--- src/rtl/fmul_pkg.sv ---
// fmul_pkg: shared double-precision format constants and operand class encoding
package fmul_pkg;
    localparam int DATA_WIDTH = 64;
    localparam int EXP = 11;
    localparam int MANT = 52;
    localparam int BIAS = 1023;
    typedef enum logic [2:0] {
        CLS_ZERO = 3'd0,
        CLS_SUB  = 3'd1,
        CLS_NORM = 3'd2,
        CLS_INF  = 3'd3,
        CLS_QNAN = 3'd4,
        CLS_SNAN = 3'd5
    } cls_e;
    localparam logic [DATA_WIDTH-1:0] CANON_NAN = 64'h7FF8_0000_0000_0000;
    function automatic logic is_nan(input cls_e c);
        return (c == CLS_QNAN) || (c == CLS_SNAN);
    endfunction
    // Subnormals are flushed, so they act as zero when selecting results
    function automatic logic is_zero(input cls_e c);
        return (c == CLS_ZERO) || (c == CLS_SUB);
    endfunction
endpackage

--- src/rtl/fmul_operand_stage_if.sv ---
// fmul_operand_stage_if: operand handshake in, staged operands and flags out
interface fmul_operand_stage_if #(parameter int DATA_WIDTH = 64);
    logic                  in_valid_i;
    logic                  in_ready_o;
    logic [DATA_WIDTH-1:0] a_i;
    logic [DATA_WIDTH-1:0] b_i;
    logic                  out_valid_o;
    logic                  out_ready_i;
    logic [DATA_WIDTH-1:0] a_o;
    logic [DATA_WIDTH-1:0] b_o;
    logic [2:0]            cls_a_o;
    logic [2:0]            cls_b_o;
    logic                  special_o;
    logic [DATA_WIDTH-1:0] special_res_o;
    logic                  invalid_o;
    modport master (
        output in_valid_i, a_i, b_i, out_ready_i,
        input  in_ready_o, out_valid_o, a_o, b_o, cls_a_o, cls_b_o,
               special_o, special_res_o, invalid_o
    );
    modport slave (
        input  in_valid_i, a_i, b_i, out_ready_i,
        output in_ready_o, out_valid_o, a_o, b_o, cls_a_o, cls_b_o,
               special_o, special_res_o, invalid_o
    );
endinterface

--- src/rtl/fp_classify.sv ---
// fp_classify: combinational IEEE-754 operand classifier
module fp_classify
    import fmul_pkg::*;
#(
    parameter int EXP  = fmul_pkg::EXP,
    parameter int MANT = fmul_pkg::MANT
) (
    input  logic [EXP+MANT:0] x,
    output cls_e              cls
);
    logic [EXP-1:0]  exp_f;
    logic [MANT-1:0] mant_f;
    assign exp_f  = x[EXP+MANT-1:MANT];
    assign mant_f = x[MANT-1:0];
    always_comb begin
        cls = (exp_f == '0) ? ((mant_f == '0) ? CLS_ZERO : CLS_SUB) :
              (&exp_f)      ? ((mant_f == '0) ? CLS_INF :
                               mant_f[MANT-1] ? CLS_QNAN : CLS_SNAN) :
                              CLS_NORM;
    end
endmodule

--- src/rtl/fmul_operand_stage.sv ---
// fmul_operand_stage: classifies operand pairs, precomputes special results, skid-buffered
module fmul_operand_stage
    import fmul_pkg::*;
#(
    parameter int DATA_WIDTH = fmul_pkg::DATA_WIDTH,
    parameter int EXP        = fmul_pkg::EXP,
    parameter int MANT       = fmul_pkg::MANT
) (
    input logic                 clk_i,
    input logic                 rst_i,
    fmul_operand_stage_if.slave bus
);
    typedef struct packed {
        logic [DATA_WIDTH-1:0] a;
        logic [DATA_WIDTH-1:0] b;
        logic [DATA_WIDTH-1:0] res;
        cls_e                  cls_a;
        cls_e                  cls_b;
        logic                  special;
        logic                  invalid;
    } stage_t;
    cls_e   cls_a, cls_b;
    logic   sgn, any_nan, any_inf, any_zero, any_snan;
    stage_t in_d, main_q, main_d, skid_q, skid_d;
    logic   main_v, main_vd, skid_v, skid_vd, ready_q, accept;
    fp_classify #(.EXP(EXP), .MANT(MANT)) u_cls_a (.x(bus.a_i), .cls(cls_a));
    fp_classify #(.EXP(EXP), .MANT(MANT)) u_cls_b (.x(bus.b_i), .cls(cls_b));
    assign sgn      = bus.a_i[DATA_WIDTH-1] ^ bus.b_i[DATA_WIDTH-1];
    assign any_nan  = is_nan(cls_a) || is_nan(cls_b);
    assign any_inf  = (cls_a == CLS_INF) || (cls_b == CLS_INF);
    assign any_zero = is_zero(cls_a) || is_zero(cls_b);
    assign any_snan = (cls_a == CLS_SNAN) || (cls_b == CLS_SNAN);
    always_comb begin
        in_d.a       = bus.a_i;
        in_d.b       = bus.b_i;
        in_d.cls_a   = cls_a;
        in_d.cls_b   = cls_b;
        in_d.special = (cls_a != CLS_NORM) || (cls_b != CLS_NORM);
        in_d.invalid = any_snan || (any_inf && any_zero);
        in_d.res     = (any_nan || (any_inf && any_zero)) ? CANON_NAN :
                       any_inf  ? {sgn, {EXP{1'b1}}, {MANT{1'b0}}} :
                       any_zero ? {sgn, {(DATA_WIDTH-1){1'b0}}} :
                                  '0;
    end
    // in_ready is !skid_v registered, so an accept never coincides with a full skid
    assign accept = bus.in_valid_i && ready_q;
    always_comb begin
        main_d  = main_q;
        main_vd = main_v;
        skid_d  = skid_q;
        skid_vd = skid_v;
        if (!main_v || bus.out_ready_i) begin
            if (skid_v) begin
                main_d  = skid_q;
                main_vd = 1'b1;
                skid_vd = 1'b0;
            end else if (accept) begin
                main_d  = in_d;
                main_vd = 1'b1;
            end else begin
                main_vd = 1'b0;
            end
        end else if (accept) begin
            skid_d  = in_d;
            skid_vd = 1'b1;
        end
    end
    always_ff @(posedge clk_i or posedge rst_i) begin
        if (rst_i) begin
            main_q  <= '0;
            skid_q  <= '0;
            main_v  <= 1'b0;
            skid_v  <= 1'b0;
            ready_q <= 1'b1;
        end else begin
            main_q  <= main_d;
            skid_q  <= skid_d;
            main_v  <= main_vd;
            skid_v  <= skid_vd;
            ready_q <= !skid_vd;
        end
    end
    assign bus.in_ready_o    = ready_q;
    assign bus.out_valid_o   = main_v;
    assign bus.a_o           = main_q.a;
    assign bus.b_o           = main_q.b;
    assign bus.cls_a_o       = main_q.cls_a;
    assign bus.cls_b_o       = main_q.cls_b;
    assign bus.special_o     = main_q.special;
    assign bus.special_res_o = main_q.res;
    assign bus.invalid_o     = main_q.invalid;
endmodule

--- src/flat_wrapper.sv ---
// flat-port wrapper written by rule: the top's interface ports become plain ports
module fmul_operand_stage_flat import fmul_pkg::*;
#(
    parameter int DATA_WIDTH = fmul_pkg::DATA_WIDTH,
    parameter int EXP        = fmul_pkg::EXP,
    parameter int MANT       = fmul_pkg::MANT
)
  (clk_i, rst_i, bus_in_valid_i, bus_a_i, bus_b_i, bus_out_ready_i, bus_in_ready_o, bus_out_valid_o, bus_a_o, bus_b_o, bus_cls_a_o, bus_cls_b_o, bus_special_o, bus_special_res_o, bus_invalid_o);
  fmul_operand_stage_if #(.DATA_WIDTH(DATA_WIDTH)) bus_i ();
  input logic clk_i;
  input logic rst_i;
  input wire logic [$bits(bus_i.in_valid_i)-1:0] bus_in_valid_i;
  input wire logic [$bits(bus_i.a_i)-1:0] bus_a_i;
  input wire logic [$bits(bus_i.b_i)-1:0] bus_b_i;
  input wire logic [$bits(bus_i.out_ready_i)-1:0] bus_out_ready_i;
  output wire logic [$bits(bus_i.in_ready_o)-1:0] bus_in_ready_o;
  output wire logic [$bits(bus_i.out_valid_o)-1:0] bus_out_valid_o;
  output wire logic [$bits(bus_i.a_o)-1:0] bus_a_o;
  output wire logic [$bits(bus_i.b_o)-1:0] bus_b_o;
  output wire logic [$bits(bus_i.cls_a_o)-1:0] bus_cls_a_o;
  output wire logic [$bits(bus_i.cls_b_o)-1:0] bus_cls_b_o;
  output wire logic [$bits(bus_i.special_o)-1:0] bus_special_o;
  output wire logic [$bits(bus_i.special_res_o)-1:0] bus_special_res_o;
  output wire logic [$bits(bus_i.invalid_o)-1:0] bus_invalid_o;
  assign bus_i.in_valid_i = bus_in_valid_i;
  assign bus_i.a_i = bus_a_i;
  assign bus_i.b_i = bus_b_i;
  assign bus_i.out_ready_i = bus_out_ready_i;
  assign bus_in_ready_o = bus_i.in_ready_o;
  assign bus_out_valid_o = bus_i.out_valid_o;
  assign bus_a_o = bus_i.a_o;
  assign bus_b_o = bus_i.b_o;
  assign bus_cls_a_o = bus_i.cls_a_o;
  assign bus_cls_b_o = bus_i.cls_b_o;
  assign bus_special_o = bus_i.special_o;
  assign bus_special_res_o = bus_i.special_res_o;
  assign bus_invalid_o = bus_i.invalid_o;
  fmul_operand_stage #(.DATA_WIDTH(DATA_WIDTH), .EXP(EXP), .MANT(MANT)) u_core (.clk_i(clk_i), .rst_i(rst_i), .bus(bus_i));
endmodule
--- config.mk ---
export PLATFORM = ihp-sg13g2
export DESIGN_NAME = fmul_operand_stage_flat
export DESIGN_NICKNAME = d
export VERILOG_FILES = /design/src/rtl/fmul_pkg.sv /design/src/rtl/fmul_operand_stage_if.sv /design/src/rtl/fp_classify.sv /design/src/rtl/fmul_operand_stage.sv /design/src/flat_wrapper.sv
export SDC_FILE = /design/constraint.sdc
export NUM_CORES = 1
export LEC_CHECK = 0
export BUFFER_PORTS_ARGS = -buffer_cell sg13g2_buf_4
export CORE_MARGIN = 20
export CORE_UTILIZATION = 35
export CTS_BUF_LIST = sg13g2_buf_8
export DETAILED_ROUTE_END_ITERATION = 8
export PLACE_DENSITY_LB_ADDON = 0.08
export SETUP_SLACK_MARGIN = 0.02
export SYNTH_ARGS = -nofsm -noshare
export SYNTH_HDL_FRONTEND = slang
export SYNTH_SLANG_ARGS = --single-unit
--- constraint.sdc ---
create_clock -name clk_i -period 18.6 [get_ports clk_i]
set_input_delay 3.72 -clock clk_i [delete_from_list [all_inputs] [get_ports clk_i]]
set_output_delay 3.72 -clock clk_i [all_outputs]
set_load 0.01 [all_outputs]
Yosys cells after proc, flatten, opt, wreduce, memory -nomap -nowiden

Cells that the tools add are included.

Equality and inequality tests: 10
Mux-type cells: 19
Bitwise logic cells: 2
Reductions and logical operators: 27

Operator list:

| kind                 | number |
|---|---|
| $mux W200            | 2 |
| $mux W64             | 3 |
| $logic_not A52 Y1    | 2 |
| $logic_not A11 Y1    | 2 |
| $reduce_and A11 Y1   | 2 |
| $mux W3              | 6 |
| $eq A3 B3 Y1 const B | 4 |
| $logic_or A1 B1 Y1   | 12 |
| $mux W1              | 8 |
| $eq A3 B1 Y1 const B | 2 |
| $eq A3 B2 Y1 const B | 2 |
| $logic_not A3 Y1     | 2 |
| $ne A3 B2 Y1 const B | 2 |
| $reduce_and A2 Y1    | 2 |
| $logic_and A1 B1 Y1  | 2 |
| $logic_not A1 Y1     | 2 |
| $reduce_bool A2 Y1   | 1 |
| $not A1 Y1           | 1 |
| $xor A1 B1 Y1        | 1 |

Register bits: 403
Input bits: 132
Output and inout port bits: 202
Logic and storage cells: 75

Longest topological paths before layout

Gate-level depths: netlist of the first run.

Depth after elaboration: 12
Gate-level depth with buffers: 8
Gate-level depth less buffers: 6

By module

A second synthesis of the first run with hierarchy kept.

Cell total of the unflattened synthesis: 1,214
Area, all modules: 23,955.4 um2

By module, submodules not included:

| module             | times used | cells each | area an instance (um2) | sequential area each (um2) |
|---|---|---|---|---|
| fmul_operand_stage | 1          | 1,154      | 23,189.7               | 13,765.9 |
| fp_classify        | 2          | 30         | 382.8                  | 0.0 |

Worst setup path after synthesis of the first run

No wires, ideal clock.

Path kind: input port to flip-flop
Start: input bus_b_i[51]
End: register u_core.main_q, in the netlist u_core.bus.cls_b_o[0]
Setup time: 0.122 ns
Arrival: 4.563 ns
Path slack: 13.915 ns
Cell stages on the path: 6
Path buffers: 0
Cell sequence: nor4_2 -> nand4_1 -> nor4_2 -> o21ai_1 -> mux2_1 -> mux2_1

Cells in the longest elaborated chain, start to end: 6

RTL lines:

| element                                             | RTL line                                                | RTL |
|---|---|---|
| from (decl)                                         | flat_wrapper.sv:14                                      | `input wire logic [$bits(bus_i.b_i)-1:0] bus_b_i;` |
| $logic_not A52 Y1 / $mux W1 (equally long branches) | fp_classify.sv:16, fp_classify.sv:17, fp_classify.sv:18 |  |
| $mux W3 (2 in a row)                                | fp_classify.sv:17                                       | `(&exp_f) ? ((mant_f == '0) ? CLS_INF :` |
| $mux W3 *                                           | fp_classify.sv:16                                       | `cls = (exp_f == '0) ? ((mant_f == '0) ? CLS_ZERO : CLS_SUB) :` |
| $mux W200 *                                         | fmul_operand_stage.sv:57                                | `end else if (accept) begin` |
| $mux W200 *                                         | fmul_operand_stage.sv:53                                | `if (skid_v) begin` |
| to (signal assigned)                                | fmul_operand_stage.sv:76                                | `main_q <= main_d;` |
| to (decl)                                           | fmul_operand_stage.sv:24                                | `stage_t in_d, main_q, main_d, skid_q, skid_d;` |

Every way passes the cells marked *; elsewhere a longest branch is shown, timed or not. The select of a mux whose other input is x is not followed.
A chain may end at the register's enable or synchronous reset.

Worst setup path in the final report of the first run

Start: input bus_out_ready_i
End: register u_core.skid_q[111] (netlist bit)

Cells in the longest elaborated chain, start to end: 3

RTL lines:

| element                            | RTL line                 | RTL |
|---|---|---|
| from (decl)                        | flat_wrapper.sv:15       | `input wire logic [$bits(bus_i.out_ready_i)-1:0] bus_out_ready_i;` |
| $logic_or A1 B1 Y1                 | fmul_operand_stage.sv:52 | `if (!main_v \|\| bus.out_ready_i) begin` |
| $not A1 Y1 (no source line)        | -                        |  |
| $reduce_and A2 Y1 (no source line) | -                        |  |
| to (signal assigned)               | fmul_operand_stage.sv:77 | `skid_q <= skid_d;` |
| to (decl)                          | fmul_operand_stage.sv:24 |  |

Every way passes these cells.

==> impl_metrics.ini, run 1 <==
[detailed_routing]
drt-initial-drc-count = 393
avgRoutedWirePerCell_um = 32.76
viasPerCell = 5.835
vias = 9353
drc = 0
dr.pass1.iters = 4
ant_nets = 0
postRouteWirelength_um = 52510

[logic_synthesis]
syn-cell-area_sq_um = 23400
syn_avg_cell_area_sq_um = 19.37
synthFlopType = dfrbpq_1
synth_cells = 1208
synth.distinct_cells = 32
synth_commonest_cells = dfrbpq_1, o21ai_1, a21oi_1, mux2_1, nand2_1
yosysWarnings = 1
synth.area.top_cells = dfrbpq_1, mux2_1, o21ai_1
yosysMostFrequentCell = dfrbpq_1
yosys.area.top_type_share = 0.5882
seq_area_frac_synth = 0.5882
yosysTopAreaCell = dfrbpq_1
synth_seq_cells = 281

[sta]
post-route-period-util = 0.2897
relSlewSlack = 0.7530
drv_fanout = 0
skew_ns = 0.009627
fin_ws_ns = 13.21
rsz0062_at_grt = no
tns_ns = 0
period_minus_slack_ns = 5.389
slew_violations = 0
finalHoldViolCount = 0
worstMarginPinSlew_ns = 0.6194
fmax_ghz = 0.1856
setup_viol = 0

[die]
taps = 0
die-height_um = 298.6
start_util = 0.3578
dieArea_sq_um = 89160
core_area_sq_um = 65400
fp.dieW_um = 298.6
rows = 67
ioPinCount = 334

[final_layout]
layout.core_utilization = 0.4428
area.sequential_sq_um = 13770
layout.nets = 1731
nFillCells = 3846
drive_above_1_share = 0.2240
diodes = 0
area_delta_synth_final_pct = 23.73
multi_input_area_sq_um = 8379

[worst_setup_path]
crit_path_start = bus_out_ready_i
crit_fanout = 8
cp.arrival_ns = 5.55
crit_path_start_kind = primary input
rrSetupSlack_ns = 16.51
crit_required_ns = 18.76
worst-setup-path-type = primary input to register
r2r-end = u_core.skid_q[111]
rr_startpoint = u_core.bus.out_valid_o
worst-r2r-cell-count = 6
endpoint = u_core.skid_q[111]
end_kind = register

[clock_tree]
cts_tree = done
clock-sinks = 281
cts_buffers = 45
cts_max_path_buffers = 3
path_clk_slew_ns = 0.03
cts_hold_buf = 0
cts_root_buf = buf_8
h-tree-depth = 3
cts_setup_buffers = 0
clk-insertion-delay-late_ns = 0.29
post_cts_resized = 0

[global_routing]
grtUsageTotal = 0.07533
top_usage_layer = Metal2
globalRouteOverflowTotal = 0
metal4_usage = 0
use_metal2 = 0.1724
grt_max_degree = 9
grt_pass1_vias = 10220
antenna_found_initial = 0
grt_pass1_wl_um = 76950
grt_util_metal3 = 0.1325

[placed_design]
hpwl_um = 42740
io_buffers = 282
place_congestion = 0.5521
preCtsSetupSlack_ns = 12.91

[flow_run]
maxCapViolCount = 0

[pwr]
p_leak_nw = 2483
power_density_nw_per_um2 = 59.28
total_power_mw = 1.716
max-vdd-ir-drop_mv = 0.5482

[worst_hold_path]
hold_path_class = register to register

[status]
status = finished, final reports clean
[critical path, stage by stage]
cell	delay, ns
buf_4	0.06
nand2b_1	0.17
nor3_1	0.53
buf_1	0.35
buf_1	0.24
buf_1	0.26
mux2_1	0.22
[cell type report]
class / count / area share
sequential: 281 / 0.4754
clock inverter: 2 / 0.0006266
timing repair buffer: 438 / 0.1805
multi-input combinational: 774 / 0.2893
tie: 51 / 0.01278
clock buffer: 49 / 0.03991
inverter: 8 / 0.001504
[metal layers]
layer	wire (um)	up-vias
Metal5	0	-
Metal4	315	0
Metal3	25290	38
Metal2	26900	4240
Metal1	-	5075
[registers in the layout, summed over array words and instances, names as in the netlist]
signal                    count
u_core.bus.invalid_o          1
u_core.bus.cls_a_o            3
u_core.bus.a_o               64
u_core.skid_q               139
u_core.skid_v                 1
u_core.bus.b_o               64
u_core.bus.in_ready_o         1
u_core.bus.special_res_o      3
u_core.bus.special_o          1
u_core.bus.cls_b_o            3
u_core.bus.out_valid_o        1
[stage by stage]
| step | hold slack [ns] | instances | instance area (sq um) |
|---|---|---|---|
| 2_1_floorplan | 0.2613 | 1258 | 23770 |
| 3_3_place_gp | 0.2744 | 1552 | 27780 |
| 3_5_place_dp | 0.2781 | 1552 | 27780 |
| 4_1_cts | 0.2874 | 1603 | 28960 |
| 5_1_grt | 0.2975 | 1603 | 28960 |
| 6_report | 0.2820 | 1603 | 28960 |
[logic make-up (layout without fill, tap and decap cells)]
group | Yosys count | after routing | synth area share
buf+inv | 152 | 497 | 0.05349
xor+xnor | 1 | 1 | 0.0006202
flops | 281 | 281 | 0.5882
simple gates | 344 | 344 | 0.1352
mux | 140 | 140 | 0.1086
compound gates | 289 | 289 | 0.1136
other cells | 1 | 51 | 0.0003101
[placed cells by master, fill, tap and decap left out, types with 14 or more instances in the layout]
master,netlist,final
a21oi_1,139,139
nand2_1,138,138
buf_4,7,282
nor2b_1,128,128
buf_8,3,49
dfrbpq_1,281,281
o21ai_1,140,140
nor4_1,14,14
mux2_1,139,139
tielo,1,51
buf_1,119,156
nor4_2,18,18
[power breakdown]
group	internal [mW]	switching, mW
combinational	0.161	0.129
sequential	1.02	0.0564
clock	0.195	0.154
total	1.37	0.340
[worst min-delay path by stage]
stage	slack (ns)	depth (start not counted)	endpoint	startpoint
2_1_floorplan	0.26	2	u_core.skid_q[59]	u_core.skid_q[59]
3_3_place_gp	0.27	2	u_core.bus.b_o[35]	u_core.bus.b_o[35]
3_5_place_dp	0.28	2	u_core.bus.a_o[6]	u_core.bus.a_o[6]
4_1_cts	0.29	2	u_core.bus.b_o[35]	u_core.bus.b_o[35]
5_1_grt	0.30	2	u_core.bus.b_o[56]	u_core.bus.b_o[56]
6_report	0.28	2	u_core.bus.b_o[12]	u_core.bus.b_o[12]
(Power assumes the default switching activity.)
==> run 2, diff against run 1 <==
==> constraint.sdc (replaced) <==
create_clock -name clk_i -period 5.5 [get_ports clk_i]
set_input_delay 1.1 -clock clk_i [delete_from_list [all_inputs] [get_ports clk_i]]
set_output_delay 1.1 -clock clk_i [all_outputs]
set_load 0.01 [all_outputs]
==> run 2 against run 1 <==
  * Critical path depth did not move
  * Worst setup slack worse by 10 ns
  * Final area about the same
  * Via count shrank 0.55%
  * Critical path type unchanged
  * Largest cell class unchanged
  * Largest power group unchanged
  * Highest routed layer unchanged
==> impl_metrics.ini, run 2 (synthesis results as in run 1) <==
[die]
taps = 0
core_area_sq_um = 65400
die-height_um = 298.6
start_util = 0.3578
rows = 67
fp.dieW_um = 298.6
ioPinCount = 334
dieArea_sq_um = 89160

[clock_tree]
h-tree-depth = 3
cts_max_path_buffers = 3
path_clk_slew_ns = 0.03
clk-insertion-delay-late_ns = 0.29
cts_setup_buffers = 0
cts_tree = done
cts_hold_buf = 0
clock-sinks = 281
cts_root_buf = buf_8
post_cts_resized = 0
cts_buffers = 45

[sta]
finalHoldViolCount = 0
worstMarginPinSlew_ns = 0.6276
post-route-period-util = 0.4972
drv_fanout = 0
fmax_ghz = 0.3657
skew_ns = 0.01173
relSlewSlack = 0.7497
setup_viol = 0
fin_ws_ns = 2.766
rsz0062_at_grt = no
period_minus_slack_ns = 2.734
tns_ns = 0
slew_violations = 0

[detailed_routing]
dr.pass1.iters = 4
avgRoutedWirePerCell_um = 32.48
ant_nets = 0
postRouteWirelength_um = 51970
drc = 0
drt-initial-drc-count = 372
vias = 9302
viasPerCell = 5.814

[worst_hold_path]
hold_path_depth = 2
hold_path_class = register to register

[global_routing]
grt_max_degree = 9
grt_pass1_vias = 10170
globalRouteOverflowTotal = 0
grt_pass1_wl_um = 76630
grtUsageTotal = 0.07489
antenna_found_initial = 0

[worst_setup_path]
cpMostUsedCell = buf_1
cp_num_buf_inv = 4
cpMaxStageDelayCell = nor3_1
crit_required_ns = 5.66
path_cells = buf_4, nand2b_1, nor3_1, buf_2, buf_1, buf_1, mux2_1
worst-setup-path-type = primary input to register
crit_family = buffers and inverters
worst-r2r-cell-count = 6
crit_fanout = 8
worst-path-stages = 7
max_stage_delay_ns = 0.53
cp.arrival_ns = 2.90
crit_path_start_kind = primary input
end_kind = register

[pwr]
p_leak_nw = 2477
power_density_nw_per_um2 = 200.6
max-vdd-ir-drop_mv = 2.148

[placed_design]
io_buffers = 282
hpwl_um = 42480
place_congestion = 0.5527
preCtsSetupSlack_ns = 2.407

[final_layout]
layout_commonest_cell = buf_4
diodes = 0
largest_reg_flops = 139
layout_common_cells = buf_4, dfrbpq_1, buf_1, o21ai_1
area_delta_synth_final_pct = 23.68
layout.nets = 1728
largest_register = u_core.skid_q
layout.core_utilization = 0.4426
drive_above_1_share = 0.2256

[flow_run]
maxCapViolCount = 0

[status]
status = finished, final reports clean
-- run 2: layer usage --
metal   wire (um)  global-route usage  vias up
Metal1          -                   -     5065
Metal2      26420              0.1701     4198
Metal3      25240              0.1328       39
Metal4        306                   0        0
Metal5          0                   0        -
-- run 2: worst register-to-register path, stage delays in order (launching register included) --
cell and delay (ns):
dfrbpq_1 0.21, nand2b_1 0.17, nor3_1 0.53, buf_2 0.31, buf_1 0.24, buf_1 0.27, mux2_1 0.21
-- run 2: final cells by class --
| class | instances | area, sq um |
|---|---|---|
| clock inverter | 2 | 23.59 |
| sequential | 281 | 13770 |
| timing repair buffer | 435 | 5207 |
| tie | 51 | 370.1 |
| clock buffer | 49 | 1156 |
| inverter | 8 | 45.36 |
| multi-input combinational | 774 | 8379 |
| fill | 3879 | 36450 |
-- run 2: power by group --
| part | internal [mW] | switching (mW) |
|---|---|---|
| Combinational | 0.544 | 0.431 |
| Sequential | 3.44 | 0.195 |
| Clock | 0.660 | 0.529 |
-- run 2: stage by stage --
stage	area (sq um)	std cells	power, mW	hold WS (ns)
5_1_grt	28950	1600	6.048	0.2968
3_5_place_dp	27770	1549	4.666	0.2756
6_report	28950	1600	5.806	0.2837
4_1_cts	28950	1600	5.857	0.2856
2_1_floorplan	23770	1258	4.121	0.2613
3_3_place_gp	27770	1549	4.659	0.2748
-- run 2: worst paths after layout --
| kind | slack, ns | start | endpoint |
|---|---|---|---|
| max in group asynchronous | 3.17 | rst_i | u_core.bus.a_o[35] |
| hold / removal | 0.28 | u_core.bus.b_o[24] | u_core.bus.b_o[24] |
| setup / recovery | 2.77 | bus_out_ready_i | u_core.skid_q[149] |
| min in group asynchronous | 1.04 | rst_i | u_core.skid_q[78] |
| setup reg to reg | 3.43 | u_core.bus.out_valid_o | u_core.skid_q[149] |
| hold reg to reg | 0.28 | u_core.bus.b_o[24] | u_core.bus.b_o[24] |
==> run 3, diff against run 2 <==
==> constraint.sdc (replaced) <==
create_clock -name clk_i -period 2.4 [get_ports clk_i]
set_input_delay 0.48 -clock clk_i [delete_from_list [all_inputs] [get_ports clk_i]]
set_output_delay 0.48 -clock clk_i [all_outputs]
set_load 0.01 [all_outputs]
==> run 3 against run 2 <==
  * Critical path depth fell by 1
  * Worst setup slack got worse by 1.9 ns
  * Power rose by 130%
  * Largest power group unchanged
==> impl_metrics.ini, run 3 (synthesis results as in run 1) <==
[sta]
holdWs_ns = 0.2821
tns_ns = 0
period_minus_slack_ns = 1.582
fmax_ghz = 0.6323
drv_fanout = 0
setup_viol = 0
relSlewSlack = 0.8649
slew_violations = 0
finalHoldViolCount = 0
rsz0062_at_grt = no
post-route-period-util = 0.6590
skew_ns = 0.01080
worstMarginPinSlew_ns = 0.3386

[worst_setup_path]
r2r-end = u_core.skid_q[131]
crit_required_ns = 2.56
crit_fanout = 8
cpMaxStageDelayCell = buf_1
max_stage_delay_ns = 0.27
cp_num_buf_inv = 3
crit_path_start_kind = primary input
cpMostUsedCell = buf_1
rrSetupSlack_ns = 0.89
crit_family = buffers and inverters
cp.arrival_ns = 1.75
end_kind = register
worst-r2r-cell-count = 5
path_cells = buf_4, nand2b_1, nor3_1, buf_1, buf_1, mux2_1
rr_startpoint = u_core.bus.out_valid_o
worst-path-stages = 6
worst-setup-path-type = primary input to register

[detailed_routing]
avgRoutedWirePerCell_um = 32.34
dr.pass1.iters = 4
postRouteWirelength_um = 52520
ant_nets = 0
drc = 0
metal4_wirelength_um = 101
metal3WireLength_um = 25330
drt-initial-drc-count = 395
drt-metal2-wl_um = 27090
viasPerCell = 5.756
highest_layer = Metal4
vias = 9348

[pwr]
p_comb_frac = 0.170
p_leak_nw = 2466
power_switching_mw = 2.647
max-vdd-ir-drop_mv = 4.277
internal_power_mw = 10.67
clkPwrFrac = 0.204
power_frac_seq = 0.626
power_density_nw_per_um2 = 456.4
swShare = 0.1988

[final_layout]
stdcell_area_sq_um = 29180
layout_commonest_cell = buf_4
area_delta_synth_final_pct = 24.68
largest_register = u_core.skid_q
layout.core_utilization = 0.4462
finalNonFillerCells = 1624
largest_reg_flops = 139
layout.nets = 1751
layout_common_cells = buf_4, dfrbpq_1, buf_1, o21ai_1
drive_above_1_share = 0.2303
diodes = 0

[worst_hold_path]
hold_path_class = register to register
hp-start = u_core.skid_q[59]
hold_path_depth = 2
hold_end = u_core.skid_q[59]

[global_routing]
antenna_found_initial = 0
grt_pass1_vias = 10270
grtUsageTotal = 0.07576
grt_max_degree = 9
grt_pass1_wl_um = 77640
globalRouteOverflowTotal = 0

[die]
fp.dieW_um = 298.6
start_util = 0.3578
ioPinCount = 334
die-height_um = 298.6
rows = 67
taps = 0
dieArea_sq_um = 89160
core_area_sq_um = 65400

[clock_tree]
cts_hold_buf = 0
path_clk_slew_ns = 0.03
clk-insertion-delay-late_ns = 0.28
h-tree-depth = 3
post_cts_resized = 0
cts_tree = done
clock-sinks = 281
cts_setup_buffers = 0
cts_max_path_buffers = 3
cts_root_buf = buf_8
cts_buffers = 45

[placed_design]
dp_cells = 1572
hpwl_um = 42780
place_congestion = 0.5518
io_buffers = 282
post_dp_cell_area_sq_um = 28000

[status]
status = finished, final reports clean

[flow_run]
maxCapViolCount = 0
==> run 3: cell count changes in the layout (fill, tap and decap cells not counted) <==
cell	previous run	this run
buf_8	49	51
buf_1	151	161
buf_4	282	284
inv_1	8	9
inv_8	1	0
inv_2	1	0
inv_4	0	2
buf_2	2	11
==> run 3: worst max-delay path by stage <==
stage	from	to	slack [ns]
floorplan	rst_i	u_core.bus.a_o[0]	0.48
global placement	bus_b_i[12]	u_core.bus.cls_b_o[2]	0.51
detailed placement	bus_out_ready_i	u_core.skid_q[131]	0.48
CTS	bus_out_ready_i	u_core.skid_q[131]	0.79
global route	bus_out_ready_i	u_core.bus.b_o[40]	0.69
finish	bus_out_ready_i	u_core.skid_q[131]	0.82
==> run 3: per-stage QoR <==
step / worst slack, ns / total power [mW]
floorplan: 0.4830 / 9.409
global placement: 0.5128 / 10.70
detailed placement: 0.4787 / 10.72
CTS: 0.7907 / 13.44
global route: 0.6861 / 13.88
finish: 0.8184 / 13.32
==> run 3: power by group through the flow <==
stage	Combinational, mW	Clock (mW)	Sequential [mW]
floorplan	1.04	0	8.37
CTS	2.31	2.77	8.36
global route	2.50	2.94	8.44
detailed placement	2.31	0	8.40
global placement	2.29	0	8.41
finish	2.27	2.71	8.34
==> run 3: worst min-delay path, cell delays in order (launching register included) <==
cell      delay [ns]
dfrbpq_1        0.18
nand2_1         0.04
o21ai_1         0.04
==> run 3: cell type report <==
class / count / area (sq um)
multi-input cells: 774 / 8379
fillers: 3855 / 36220
tie cells: 51 / 370.1
repair buffers: 458 / 5438
clock buffers: 49 / 1156
inverters: 8 / 48.99
clock inverters: 3 / 21.77
flip-flops and latches: 281 / 13770
==> run 3: metal layers <==
layer   GRT usage  vias up
Metal4          0        0
Metal1          -     5103
Metal2     0.1748     4225
Metal3     0.1322       20
Metal5          0        -
